The PDK used here is ASAP7 with modified .lib files: the timing, capacitance and power values were changed, while the .lef, .gds and wire RC files are unchanged. All results below are for the modified .lib, and differ from what the original PDK gives.

### config.mk
export PLATFORM = asap7
export DESIGN_NAME = inst_fetch_unit
export DESIGN_NICKNAME = d
export VERILOG_FILES = /design/src/rtl/inst_fetch_unit.sv
export SDC_FILE = /design/constraint.sdc
export NUM_CORES = 1
export LEC_CHECK = 0
export BUFFER_PORTS_ARGS = -buffer_cell BUFx2_ASAP7_75t_R
export CAP_MARGIN = 20
export CORE_ASPECT_RATIO = 0.8
export CORE_MARGIN = 1
export CORE_UTILIZATION = 40
export CORNER = TC
export CTS_BUF_LIST = BUFx4_ASAP7_75t_R BUFx8_ASAP7_75t_R
export DETAILED_ROUTE_END_ITERATION = 16
export PLACE_DENSITY_LB_ADDON = 0.2
export SYNTH_ARGS = -nofsm -noshare
export SYNTH_HDL_FRONTEND = slang
export SYNTH_SLANG_ARGS = --single-unit
export TC_NLDM_LIB_FILES = /design/modified/asap7sc7p5t_AO_RVT_TT_nldm_211120.lib /design/modified/asap7sc7p5t_INVBUF_RVT_TT_nldm_220122.lib /design/modified/asap7sc7p5t_OA_RVT_TT_nldm_211120.lib /design/modified/asap7sc7p5t_SIMPLE_RVT_TT_nldm_211120.lib /design/modified/asap7sc7p5t_SEQ_RVT_TT_nldm_220123.lib
export TNS_END_PERCENT = 50
### constraint.sdc
# times in ps, capacitances in fF
create_clock -name clk -period 340 [get_ports clk]
set_clock_uncertainty 10 [all_clocks]
set_input_delay 68 -clock clk [delete_from_list [all_inputs] [get_ports clk]]
set_output_delay 68 -clock clk [all_outputs]
set_load 2 [all_outputs]
### src/rtl/inst_fetch_unit.sv
// Instruction fetch unit: one-outstanding SRAM-like fetch from pc, registered handoff to decode.
// Optional misaligned-pc fault (no memory access, inst_adel=1) under `define FETCH_ADEL_CHECK_EN.
module inst_fetch_unit #(
    parameter logic [31:0] RESET_PC = 32'hbfc0_0000
) (
    input  logic        clk,
    input  logic        reset,
    input  logic [31:0] pc,
    input  logic        pc_stall,
    input  logic        is_exp,
    output logic        busy,
    output logic        inst_req,
    output logic [31:0] inst_addr,
    input  logic        inst_addr_ok,
    input  logic [31:0] inst_rdata,
    input  logic        inst_data_ok,
    output logic [31:0] inst,
    output logic [31:0] inst_pc,
    output logic        inst_valid,
    output logic        inst_adel
);

    typedef enum logic [2:0] {
        IDLE  = 3'd0,
        REQ   = 3'd1,
        WAIT  = 3'd2,
        VALID = 3'd3,
        DROP  = 3'd4
    } state_t;

    state_t      state_q, state_d;
    logic [31:0] inst_q, inst_d;
    logic [31:0] inst_pc_q, inst_pc_d;
    logic        adel_q, adel_d;
    logic        misaligned;

`ifdef FETCH_ADEL_CHECK_EN
    assign misaligned = (pc[1:0] != 2'b00);
    assign inst_adel  = adel_q;
`else
    assign misaligned = 1'b0;
    assign inst_adel  = 1'b0;
`endif

    assign inst_addr  = pc;
    assign inst_req   = (state_q == REQ) && !misaligned;
    assign busy       = (state_q != VALID);
    assign inst_valid = (state_q == VALID);
    assign inst       = inst_q;
    assign inst_pc    = inst_pc_q;

    always_comb begin
        state_d   = state_q;
        inst_d    = inst_q;
        inst_pc_d = inst_pc_q;
        adel_d    = adel_q;
        case (state_q)
            IDLE: state_d = REQ;
            REQ: begin
                // A redirect accepted alongside addr_ok still owes us a response.
                if (is_exp)
                    state_d = (inst_req && inst_addr_ok) ? DROP : REQ;
                else if (misaligned) begin
                    state_d   = VALID;
                    inst_d    = 32'h0;
                    inst_pc_d = pc;
                    adel_d    = 1'b1;
                end else if (inst_addr_ok)
                    state_d = WAIT;
            end
            WAIT: begin
                if (inst_data_ok) begin
                    if (is_exp)
                        state_d = REQ;
                    else begin
                        state_d   = VALID;
                        inst_d    = inst_rdata;
                        inst_pc_d = pc;
                        adel_d    = 1'b0;
                    end
                end else if (is_exp)
                    state_d = DROP;
            end
            VALID: if (is_exp || !pc_stall) state_d = REQ;
            DROP:  if (inst_data_ok) state_d = REQ;
            default: state_d = IDLE;
        endcase
    end

    always_ff @(posedge clk) begin
        if (!reset) begin
            state_q   <= IDLE;
            inst_q    <= 32'h0;
            inst_pc_q <= RESET_PC;
            adel_q    <= 1'b0;
        end else begin
            state_q   <= state_d;
            inst_q    <= inst_d;
            inst_pc_q <= inst_pc_d;
            adel_q    <= adel_d;
        end
    end

endmodule

### asap7_excerpts/config.mk
# Excerpt of asap7/config.mk
# A value set with ?= is a default, which the design's own settings replace.
export DONT_USE_CELLS          = *x1p*_ASAP7* *xp*_ASAP7*
export DONT_USE_CELLS          += SDF* ICG*
export PLACE_DENSITY ?= 0.60
export MIN_ROUTING_LAYER       ?= M2
export MIN_CLK_ROUTING_LAYER   ?= M4
export MAX_ROUTING_LAYER       ?= M7
### asap7_excerpts/tech.lef
# Excerpt of asap7/lef/asap7_tech_1x_201209.lef
LAYER M2
  TYPE ROUTING ;
  DIRECTION HORIZONTAL ;
  WIDTH 0.018 ;
  PITCH 0.045 0.036 ;
END M2
LAYER M3
  TYPE ROUTING ;
  DIRECTION VERTICAL ;
  PITCH 0.036 ;
  WIDTH 0.018 ;
END M3
LAYER M4
  TYPE ROUTING ;
  DIRECTION HORIZONTAL ;
  PITCH 0.048 ;
  WIDTH 0.024 ;
END M4
LAYER M5
  TYPE ROUTING ;
  DIRECTION VERTICAL ;
  PITCH 0.048 ;
  WIDTH 0.024 ;
END M5
LAYER M6
  TYPE ROUTING ;
  DIRECTION HORIZONTAL ;
  PITCH 0.064 ;
  WIDTH 0.032 ;
END M6
LAYER M7
  TYPE ROUTING ;
  DIRECTION VERTICAL ;
  PITCH 0.064 ;
  WIDTH 0.032 ;
  TYPE ROUTING ;
  DIRECTION VERTICAL ;
END M7
# Excerpt of asap7/lef/asap7sc7p5t_28_R_1x_220121a.lef
SITE asap7sc7p5t
  CLASS CORE ;
  SIZE 0.054 BY 0.270 ;
END asap7sc7p5t
### asap7_excerpts/setRC.tcl
# Excerpt of asap7/setRC.tcl
# kohm/um and fF/um, for estimates until the routed wires are extracted.
set_layer_rc -layer M2 -resistance 4.62311E-02 -capacitance 1.84542E-01
set_layer_rc -layer M3 -resistance 3.63251E-02 -capacitance 1.53955E-01
set_layer_rc -layer M4 -resistance 2.03083E-02 -capacitance 1.89434E-01
set_layer_rc -layer M5 -resistance 1.93005E-02 -capacitance 1.71593E-01
set_layer_rc -layer M6 -resistance 1.18619E-02 -capacitance 1.76146E-01
set_layer_rc -layer M7 -resistance 1.25311E-02 -capacitance 1.47030E-01
set_wire_rc -signal -resistance 3.23151E-02 -capacitance 1.73323E-01
set_wire_rc -clock -resistance 5.13971E-02 -capacitance 1.44549E-01
### asap7_excerpts/modified/cells.lib
/* Modified .lib (not the original ASAP7 values) */
/* An excerpt, not the whole library; the values are the modified ones that the flow read. Cells:
   for some kinds of gate, the type with the most total area after synthesis. Some cells of the
   worst setup path after synthesis are included. Some of that path's arcs have their delay table,
   with only the index points near the path's slews and loads. Of an arc's conditions, only those
   that set its delay on the path are kept. The other tables are samples, cut to their first index
   points. All files have the units and conditions of the first. Everything else is left out. */
/* /design/modified/asap7sc7p5t_AO_RVT_TT_nldm_211120.lib (modified) */
library (asap7sc7p5t_AO_RVT_TT_nldm_211120) {
  delay_model : table_lookup;
  capacitive_load_unit (1,ff);
  leakage_power_unit : "1pW";
  time_unit : "1ps";
  voltage_unit : "1V";
  nom_voltage : 0.7;
  lu_table_template (delay_template_7x7_x1) {
    variable_1 : input_net_transition;
    variable_2 : total_output_net_capacitance;
  }
  cell (AO21x1_ASAP7_75t_R) {
    area : 0.08748;
    leakage_power () {
      value : 124.973;
    }
    pin (Y) {
      direction : output;
      function : "(A1 * A2) + (B)";
      max_capacitance : 46.08;
      timing () {
        related_pin : "A1";
        timing_sense : positive_unate;
        timing_type : combinational;
        cell_rise (delay_template_7x7_x1) {
          index_1 ("5, 10, 20");
          index_2 ("0.72, 1.44");
          values ( \
            "17.8382, 21.3394", \
            "19.0235, 22.523", \
            "21.2007, 24.7039" \
          );
        }
      }
    }
    pin (A1) {
      direction : input;
      capacitance : 0.583826;
    }
    pin (A2) {
      direction : input;
      capacitance : 0.598521;
    }
    pin (B) {
      direction : input;
      capacitance : 0.599274;
    }
  }
}
/* /design/modified/asap7sc7p5t_INVBUF_RVT_TT_nldm_220122.lib (modified) */
library (asap7sc7p5t_INVBUF_RVT_TT_nldm_211120) {
  lu_table_template (delay_template_7x7_x1) {
    variable_1 : input_net_transition;
    variable_2 : total_output_net_capacitance;
  }
  cell (BUFx12f_ASAP7_75t_R) {
    area : 0.26244;
    pin (Y) {
      direction : output;
      function : "A";
      max_capacitance : 368.64;
      timing () {
        related_pin : "A";
        timing_sense : positive_unate;
        timing_type : combinational;
        cell_fall (delay_template_7x7_x1) {
          index_1 ("5, 10, 20");
          index_2 ("5.76, 11.52, 23.04");
          values ( \
            "19.6663, 22.5225, 27.287", \
            "21.9269, 24.7908, 29.5788", \
            "26.1632, 29.0166, 33.7715" \
          );
        }
      }
    }
    pin (A) {
      direction : input;
      capacitance : 1.94459;
    }
  }
  cell (BUFx2_ASAP7_75t_R) {
    area : 0.0729;
    leakage_power () {
      value : 118.691;
    }
    pin (Y) {
      direction : output;
      function : "A";
      max_capacitance : 92.16;
    }
    pin (A) {
      direction : input;
      capacitance : 0.443452;
    }
  }
  cell (BUFx6f_ASAP7_75t_R) {
    area : 0.1458;
    pin (Y) {
      direction : output;
      function : "A";
      max_capacitance : 184.32;
      timing () {
        related_pin : "A";
        timing_sense : positive_unate;
        timing_type : combinational;
        cell_fall (delay_template_7x7_x1) {
          index_1 ("10, 20");
          index_2 ("2.88, 5.76, 11.52");
          values ( \
            "21.3998, 24.1228, 28.6814", \
            "25.7251, 28.4095, 32.9685" \
          );
        }
      }
    }
    pin (A) {
      direction : input;
      capacitance : 0.998382;
    }
  }
  cell (INVx1_ASAP7_75t_R) {
    area : 0.04374;
    leakage_power () {
      value : 94.6438;
    }
    pin (Y) {
      direction : output;
      function : "!A";
      max_capacitance : 46.08;
      timing () {
        related_pin : "A";
        timing_sense : negative_unate;
        timing_type : combinational;
        cell_fall (delay_template_7x7_x1) {
          index_1 ("40, 80, 160");
          index_2 ("1.44, 2.88");
          values ( \
            "26.5557, 36.629", \
            "35.3397, 49.4629", \
            "46.546, 66.1046" \
          );
        }
      }
    }
    pin (A) {
      direction : input;
      capacitance : 0.595131;
    }
  }
}
/* /design/modified/asap7sc7p5t_OA_RVT_TT_nldm_211120.lib (modified) */
library (asap7sc7p5t_OA_RVT_TT_nldm_211120) {
  lu_table_template (delay_template_7x7_x1) {
    variable_1 : input_net_transition;
    variable_2 : total_output_net_capacitance;
  }
  power_lut_template (power_template_7x7_x1) {
    variable_1 : input_transition_time;
    variable_2 : total_output_net_capacitance;
  }
  cell (OA211x2_ASAP7_75t_R) {
    area : 0.11664;
    leakage_power () {
      value : 177.46;
    }
    pin (Y) {
      direction : output;
      function : "(A1 * B * C) + (A2 * B * C)";
      max_capacitance : 92.16;
      timing () {
        related_pin : "B";
        timing_sense : positive_unate;
        timing_type : combinational;
        when : "(A1 * !A2 * C)";
        cell_rise (delay_template_7x7_x1) {
          index_1 ("20, 40, 80");
          index_2 ("1.44, 2.88");
          values ( \
            "38.4948, 43.7112", \
            "44.4468, 49.567", \
            "52.8273, 58.2071" \
          );
        }
      }
      internal_power () {
        related_pin : "C";
        when : "(!A1 * A2 * B)";
        rise_power (power_template_7x7_x1) {
          index_1 ("5, 10");
          index_2 ("1.44, 2.88, 5.76");
          values ( \
            "0.235362, 0.243093, 0.25297", \
            "0.232897, 0.240802, 0.251358" \
          );
        }
      }
    }
    pin (A1) {
      direction : input;
      capacitance : 0.361188;
    }
    pin (A2) {
      direction : input;
      capacitance : 0.382512;
    }
    pin (B) {
      direction : input;
      capacitance : 0.291421;
    }
    pin (C) {
      direction : input;
      capacitance : 0.299296;
    }
  }
}
/* /design/modified/asap7sc7p5t_SIMPLE_RVT_TT_nldm_211120.lib (modified) */
library (asap7sc7p5t_SIMPLE_RVT_TT_nldm_211120) {
  lu_table_template (delay_template_7x7_x1) {
    variable_1 : input_net_transition;
    variable_2 : total_output_net_capacitance;
  }
  power_lut_template (power_template_7x7_x1) {
    variable_1 : input_transition_time;
    variable_2 : total_output_net_capacitance;
  }
  cell (AND5x1_ASAP7_75t_R) {
    area : 0.11664;
    leakage_power () {
      value : 152.179;
    }
    pin (Y) {
      direction : output;
      function : "(A * B * C * D * E)";
      max_capacitance : 368.64;
      timing () {
        related_pin : "A";
        timing_sense : positive_unate;
        timing_type : combinational;
        cell_rise (delay_template_7x7_x1) {
          index_1 ("5, 10, 20");
          index_2 ("5.76, 11.52");
          values ( \
            "61.6717, 88.0277", \
            "62.9148, 89.2552", \
            "65.4994, 91.8771" \
          );
        }
      }
    }
    pin (A) {
      direction : input;
      capacitance : 0.489681;
    }
    pin (B) {
      direction : input;
      capacitance : 0.444279;
    }
    pin (C) {
      direction : input;
      capacitance : 0.443397;
    }
    pin (D) {
      direction : input;
      capacitance : 0.444764;
    }
    pin (E) {
      direction : input;
      capacitance : 0.479773;
    }
  }
  cell (NAND2x1_ASAP7_75t_R) {
    area : 0.08748;
    leakage_power () {
      value : 158.75;
    }
    pin (Y) {
      direction : output;
      function : "(!A) + (!B)";
      max_capacitance : 46.08;
      timing () {
        related_pin : "B";
        timing_sense : negative_unate;
        timing_type : combinational;
        cell_rise (delay_template_7x7_x1) {
          index_1 ("10, 20, 40");
          index_2 ("0.72, 1.44");
          values ( \
            "16.4624, 21.3331", \
            "21.5596, 27.1834", \
            "28.797, 36.4699" \
          );
        }
      }
      internal_power () {
        related_pin : "B";
        rise_power (power_template_7x7_x1) {
          index_1 ("5, 10, 20");
          index_2 ("0.72, 1.44, 2.88");
          values ( \
            "0.22104, 0.229833, 0.236955", \
            "0.212344, 0.219233, 0.227202", \
            "0.203742, 0.208984, 0.216924" \
          );
        }
      }
    }
    pin (A) {
      direction : input;
      capacitance : 1.00999;
    }
    pin (B) {
      direction : input;
      capacitance : 1.01014;
    }
  }
  cell (NOR2x1_ASAP7_75t_R) {
    area : 0.08748;
    leakage_power () {
      value : 136.224;
    }
    pin (Y) {
      direction : output;
      function : "(!A * !B)";
      max_capacitance : 46.08;
      timing () {
        related_pin : "A";
        timing_sense : negative_unate;
        timing_type : combinational;
        cell_rise (delay_template_7x7_x1) {
          index_1 ("5, 10, 20");
          index_2 ("0.72, 1.44, 2.88");
          values ( \
            "14.6239, 19.0447, 27.7537", \
            "16.9931, 21.4488, 30.2031", \
            "20.7547, 25.7128, 34.514" \
          );
        }
      }
    }
    pin (A) {
      direction : input;
      capacitance : 0.881197;
    }
    pin (B) {
      direction : input;
      capacitance : 0.895118;
    }
  }
  cell (OR3x1_ASAP7_75t_R) {
    area : 0.08748;
    leakage_power () {
      value : 92.8593;
    }
    pin (Y) {
      direction : output;
      function : "(A) + (B) + (C)";
      max_capacitance : 46.08;
    }
    pin (A) {
      direction : input;
      capacitance : 0.514613;
    }
    pin (B) {
      direction : input;
      capacitance : 0.481164;
    }
    pin (C) {
      direction : input;
      capacitance : 0.481413;
    }
  }
  cell (OR5x1_ASAP7_75t_R) {
    area : 0.11664;
    pin (Y) {
      direction : output;
      function : "(A) + (B) + (C) + (D) + (E)";
      max_capacitance : 46.08;
      timing () {
        related_pin : "A";
        timing_sense : positive_unate;
        timing_type : combinational;
        cell_fall (delay_template_7x7_x1) {
          index_1 ("20, 40");
          index_2 ("0.72, 1.44, 2.88");
          values ( \
            "36.4929, 40.6726, 47.3517", \
            "41.4593, 45.4827, 52.1396" \
          );
        }
      }
    }
    pin (A) {
      direction : input;
      capacitance : 0.449495;
    }
    pin (B) {
      direction : input;
      capacitance : 0.40861;
    }
    pin (C) {
      direction : input;
      capacitance : 0.407165;
    }
    pin (D) {
      direction : input;
      capacitance : 0.407713;
    }
    pin (E) {
      direction : input;
      capacitance : 0.440171;
    }
  }
  cell (TIELOx1_ASAP7_75t_R) {
    area : 0.04374;
    leakage_power () {
      value : 2.83106;
    }
    pin (L) {
      direction : output;
      function : "0";
    }
  }
}
/* /design/modified/asap7sc7p5t_SEQ_RVT_TT_nldm_220123.lib (modified) */
library (asap7sc7p5t_SEQ_RVT_TT_nldm_220123) {
  lu_table_template (delay_template_7x7) {
    variable_1 : input_net_transition;
    variable_2 : total_output_net_capacitance;
  }
  power_lut_template (passive_power_template_7x1) {
    variable_1 : input_transition_time;
  }
  cell (DFFHQNx1_ASAP7_75t_R) {
    area : 0.2916;
    leakage_power () {
      value : 291.766;
    }
    pin (QN) {
      direction : output;
      function : "IQN";
      max_capacitance : 46.08;
      timing () {
        related_pin : "CLK";
        timing_sense : non_unate;
        timing_type : rising_edge;
        cell_rise (delay_template_7x7) {
          index_1 ("5, 10, 20");
          index_2 ("2.88, 5.76");
          values ( \
            "72.2308, 88.333", \
            "74.3276, 90.4277", \
            "78.2708, 94.3721" \
          );
        }
      }
    }
    pin (CLK) {
      direction : input;
      capacitance : 0.365547;
      internal_power () {
        when : "(!D * !QN)";
        fall_power (passive_power_template_7x1) {
          index_1 ("5, 10, 20");
          values ( \
            "0.717296, 0.713006, 0.705632" \
          );
        }
      }
    }
    pin (D) {
      direction : input;
      capacitance : 0.430293;
    }
    ff (IQN,IQNN) {
      clocked_on : "CLK";
      next_state : "!D";
    }
  }
}
(results with the modified .lib)
Use of the excerpt's cells after synthesis
Instances and area
  DFFHQNx1: count 67, area of all instances 19.537 µm²
  OA211x2: count 57, area of all instances 6.648 µm²
  NAND2x1: count 68, area of all instances 5.949 µm²
  BUFx2: count 58, area of all instances 4.228 µm²
  INVx1: count 71, area of all instances 3.106 µm²
  BUFx12f: count 5, area of all instances 1.312 µm²
  AO21x1: count 12, area of all instances 1.050 µm²
  NOR2x1: count 10, area of all instances 0.875 µm²
  BUFx6f: count 4, area of all instances 0.583 µm²
  OR3x1: count 4, area of all instances 0.350 µm²
  AND5x1: count 1, area of all instances 0.117 µm²
  OR5x1: count 1, area of all instances 0.117 µm²
  TIELOx1: count 1, area of all instances 0.044 µm²
  types not in the excerpt (9): count 57, area of all instances 5.103 µm²
  all cells: count 416, area of all instances 49.018 µm²

Worst setup path after synthesis, arc by arc
Ideal clock, no wire load.
Start of the path
  path type: register to register
  clock arrival at the launching flip-flop: 0.0 ps
Arc by arc
  DFFHQNx1: pins CLK->QN, edges rise->rise, slew at the input 0.0 ps, fanout 6, load 3.67 fF, cell delay 74.6 ps
  INVx1: pins A->Y, edges rise->fall, slew at the input 52.8 ps, fanout 4, load 1.99 fF, cell delay 33.7 ps
  OR5x1: pins A->Y, edges fall->fall, slew at the input 37.7 ps, fanout 1, load 1.00 fF, cell delay 42.4 ps
  BUFx6f: pins A->Y, edges fall->fall, slew at the input 17.1 ps, fanout 3, load 3.46 fF, cell delay 25.0 ps
  BUFx12f: pins A->Y, edges fall->fall, slew at the input 10.6 ps, fanout 10, load 11.70 fF, cell delay 25.1 ps
  BUFx12f: pins A->Y, edges fall->fall, slew at the input 14.9 ps, fanout 10, load 10.10 fF, cell delay 26.2 ps
  NAND2x1: pins B->Y, edges fall->rise, slew at the input 13.8 ps, fanout 1, load 0.29 fF, cell delay 15.3 ps
  OA211x2: pins B->Y, edges rise->rise, slew at the input 25.0 ps, fanout 1, load 0.52 fF, cell delay 36.7 ps
  BUFx3: pins A->Y, edges rise->rise, slew at the input 13.2 ps, fanout 1, load 0.43 fF, cell delay 19.9 ps
End of the path
  data arrival time: 299.0 ps
  required time: 311.3 ps
  setup slack: 12.4 ps

(results with the modified .lib)
==> flow_metrics.py <==
metrics = {
    "hold_path": {
        "min_from": "inst_rdata[16]",
        "hold_path_class": "input port to flop",
        "min_to": "inst[16]",
        "hold_path_depth": 2,
    },
    "logic_synthesis": {
        "synth_comb_area_leader": "buffers and inverters",
        "yosysTopAreaCell": "DFFHQNx1",
        "synth_compound_area_frac": 0.164,
        "synth_seq_cells": 67,
        "synth_area_sq_um": 49.0,
        "synthSimpleGateAreaFrac": 0.161,
        "synth-adder-area-share": 0,
        "synthTopCellsByArea": "DFFHQNx1 40%, OA211x2 14%, NAND2x1 12%",
        "synth_warnings": 1,
        "yosys.area_share.xor_xnor": 0,
        "synth_area_per_cell_sq_um": 0.118,
        "yosysTopAreaCellShare": 0.399,
        "synthCells": 416,
        "syn-num-nets": 486,
        "yosysUniqueCellTypes": 22,
        "yosysSeqAreaShare": 0.399,
    },
    "timing": {
        "min_period_ps": 328,
        "hold_viol": 0,
        "worstMarginPinSlew_ps": 93.8,
        "drv_slew": 0,
        "fin_crit_sh": 0.965,
        "relSlewSlack": 0.707,
        "hold_slack_ps": 23.3,
        "fin_setup_tns_ps": 0,
        "timing.fmax_mhz": 3050,
        "setup_viol": 0,
        "rsz0062_at_grt": "no",
    },
    "floorplan": {
        "io_pins": 170,
        "core_area_sq_um": 120,
        "dieArea_sq_um": 171,
        "die_h_um": 11.9,
        "die_x_um": 14.4,
        "start_util": 0.410,
        "placementRows": 36,
    },
    "clocking": {
        "tritoncts": "built",
        "cts_buffer_depth": 2,
        "clk_latency_ps": 72,
        "clk_pin_slew_ps": 23,
        "cts_buffers": 9,
        "hold_buffers": 0,
        "clock-sinks": 67,
        "cts_root_buf": "BUFx4",
        "htree_levels": 3,
    },
    "worst_setup_path": {
        "worst_ep_required_time_ps": 388,
        "worstPathArrival_ps": 376,
        "ff2ff_path_depth": 6,
        "critPathCaptureType": "flop",
        "ff2ff_setup_slack_ps": 12,
        "rr_endpoint": "inst_pc[20]",
        "r2r-start": "state_q[0]",
        "criticalPathCategory": "flop to flop",
        "worstPathMaxFanout": 57,
        "startpoint_type": "flop",
    },
    "drt": {
        "routed_wl_um": 908,
        "ant_nets": 0,
        "detail_route.wl_per_cell_um": 1.60,
        "m3WireLength_um": 339,
        "vias_per_cell": 5.73,
        "drtPass1Iterations": 2,
        "vias": 3260,
        "route.detailed.drc": 0,
        "route.layer.m2.wl_um": 372,
        "routed.top_layer": "M5",
        "dr.first_iter.drc_count": 100,
        "wl_m4_um": 118,
    },
    "place": {
        "io_buffers": 168,
        "dp.final_hpwl_um": 686,
        "place.gp.congestion": 0.547,
    },
    "power_and_ir_drop": {
        "power_mw": 0.518,
        "ir_drop_uv": 2100,
        "powerDensity_nw_per_um2": 9190,
        "p_leak_nw": 68.4,
    },
    "cells_and_area": {
        "final_cell_mix": "168 x BUFx2, 71 x INVx1, 68 x NAND2x1",
        "diodes": 0,
        "fillerInstances": 616,
        "drive_gt1_frac": 0.517,
        "final_common_cell": "BUFx2",
        "num-nets-final": 563,
        "area_growth_pct": 14.9,
    },
    "grt": {
        "grt_first_pass_wirelength_mm": 1.46,
        "track_usage": 0.0656,
        "gr-total-overflow": 0,
        "grt_pass1_vias": 3289,
        "grt_max_degree": 68,
    },
    "job": {
        "drv_cap": 0,
    },
    "run_status": {
        "outcome": "finished clean",
    },
}
worst max-delay path by stage:
stage | endpoint | start | slack, ps | depth (start not counted)
4_1_cts | inst_req | state_q[0] | 11 | 4
2_1_floorplan | inst[0] | state_q[2] | 12 | 8
3_5_place_dp | inst_pc[20] | inst_data_ok | 4 | 6
6_report | inst_pc[20] | state_q[0] | 12 | 6
3_3_place_gp | state_q[1] | inst_data_ok | 7 | 6
5_1_grt | inst_req | state_q[0] | 0.3 | 4
cell usage after synthesis:
cell and instances:
INVx1 71, NAND2x1 68, DFFHQNx1 67, BUFx2 58, OA211x2 57, BUFx3 47, AO21x1 12, NOR2x1 10
BUFx12f 5, BUFx6f 4, OR3x1 4, OA21x2 2, OR4x1 2, AND2x2 1, AND3x1 1, AND4x1 1
AND5x1 1, AOI21x1 1, BUFx4f 1, INVx3 1, OR5x1 1, TIELOx1 1
cells by family after synthesis:
group / after synthesis
other: 1
and+or+nand+nor: 89
AOI/OAI and AO/OA: 72
buffers and inverters: 187
DFF: 67
repair_timing:
action                                 CTS  global route
endpoints found under the hold margin    0             0
gates resized for setup                  0             2
setup endpoints to repair                1            10
setup buffers                            1             0
where the power goes:
| part | switching [mW] | internal, mW | leakage, nW |
|---|---|---|---|
| Clock | 0.0657 | 0.0796 | 1.79 |
| Combinational | 0.0298 | 0.0378 | 48.1 |
| Sequential | 0.00357 | 0.301 | 18.6 |
| Total | 0.0990 | 0.419 | 68.4 |
flip-flops by register name, summed over array words and instances, names as in the netlist:
signal	flops
inst	32
state_q	3
inst_pc	32
per-layer routing:
metal  global-route usage  up-vias
M7                      0        -
M6                      0        0
M5                 0.0334        0
M4                 0.0443       92
M3                  0.106      225
M2                  0.144     1582
M1                      -     1361
stage by stage:
stage          cells  setup slack (ps)  cell area [sq um]   util
5_1_grt          569             0.274               56.3  0.471
4_1_cts          569              10.9               56.3  0.470
6_report         569              11.8               56.3  0.471
3_3_place_gp     553              6.66               54.6  0.456
3_5_place_dp     553              4.48               54.6  0.456
2_1_floorplan    416              12.4               49.0      -
area by class of cell:
type,instances,area [sq um],share of cell area
clock inverters,2,0.131,0.00233
tie cells,1,0.0437,0.000776
multi-input cells,161,15.9,0.282
clock buffers,13,1.47,0.0261
well taps,72,2.10,0.0373
flip-flops and latches,67,19.5,0.347
inverters,72,3.18,0.0564
repair buffers,181,14.0,0.248
worst max-delay path, stage by stage (launching register included):
cell      delay [ps]
DFFHQNx1          68
BUFx3             28
INVx3             15
OR5x1             47
BUFx10            46
NAND2x1           36
OA211x2           41
Power figures use the tool's default switching activity.
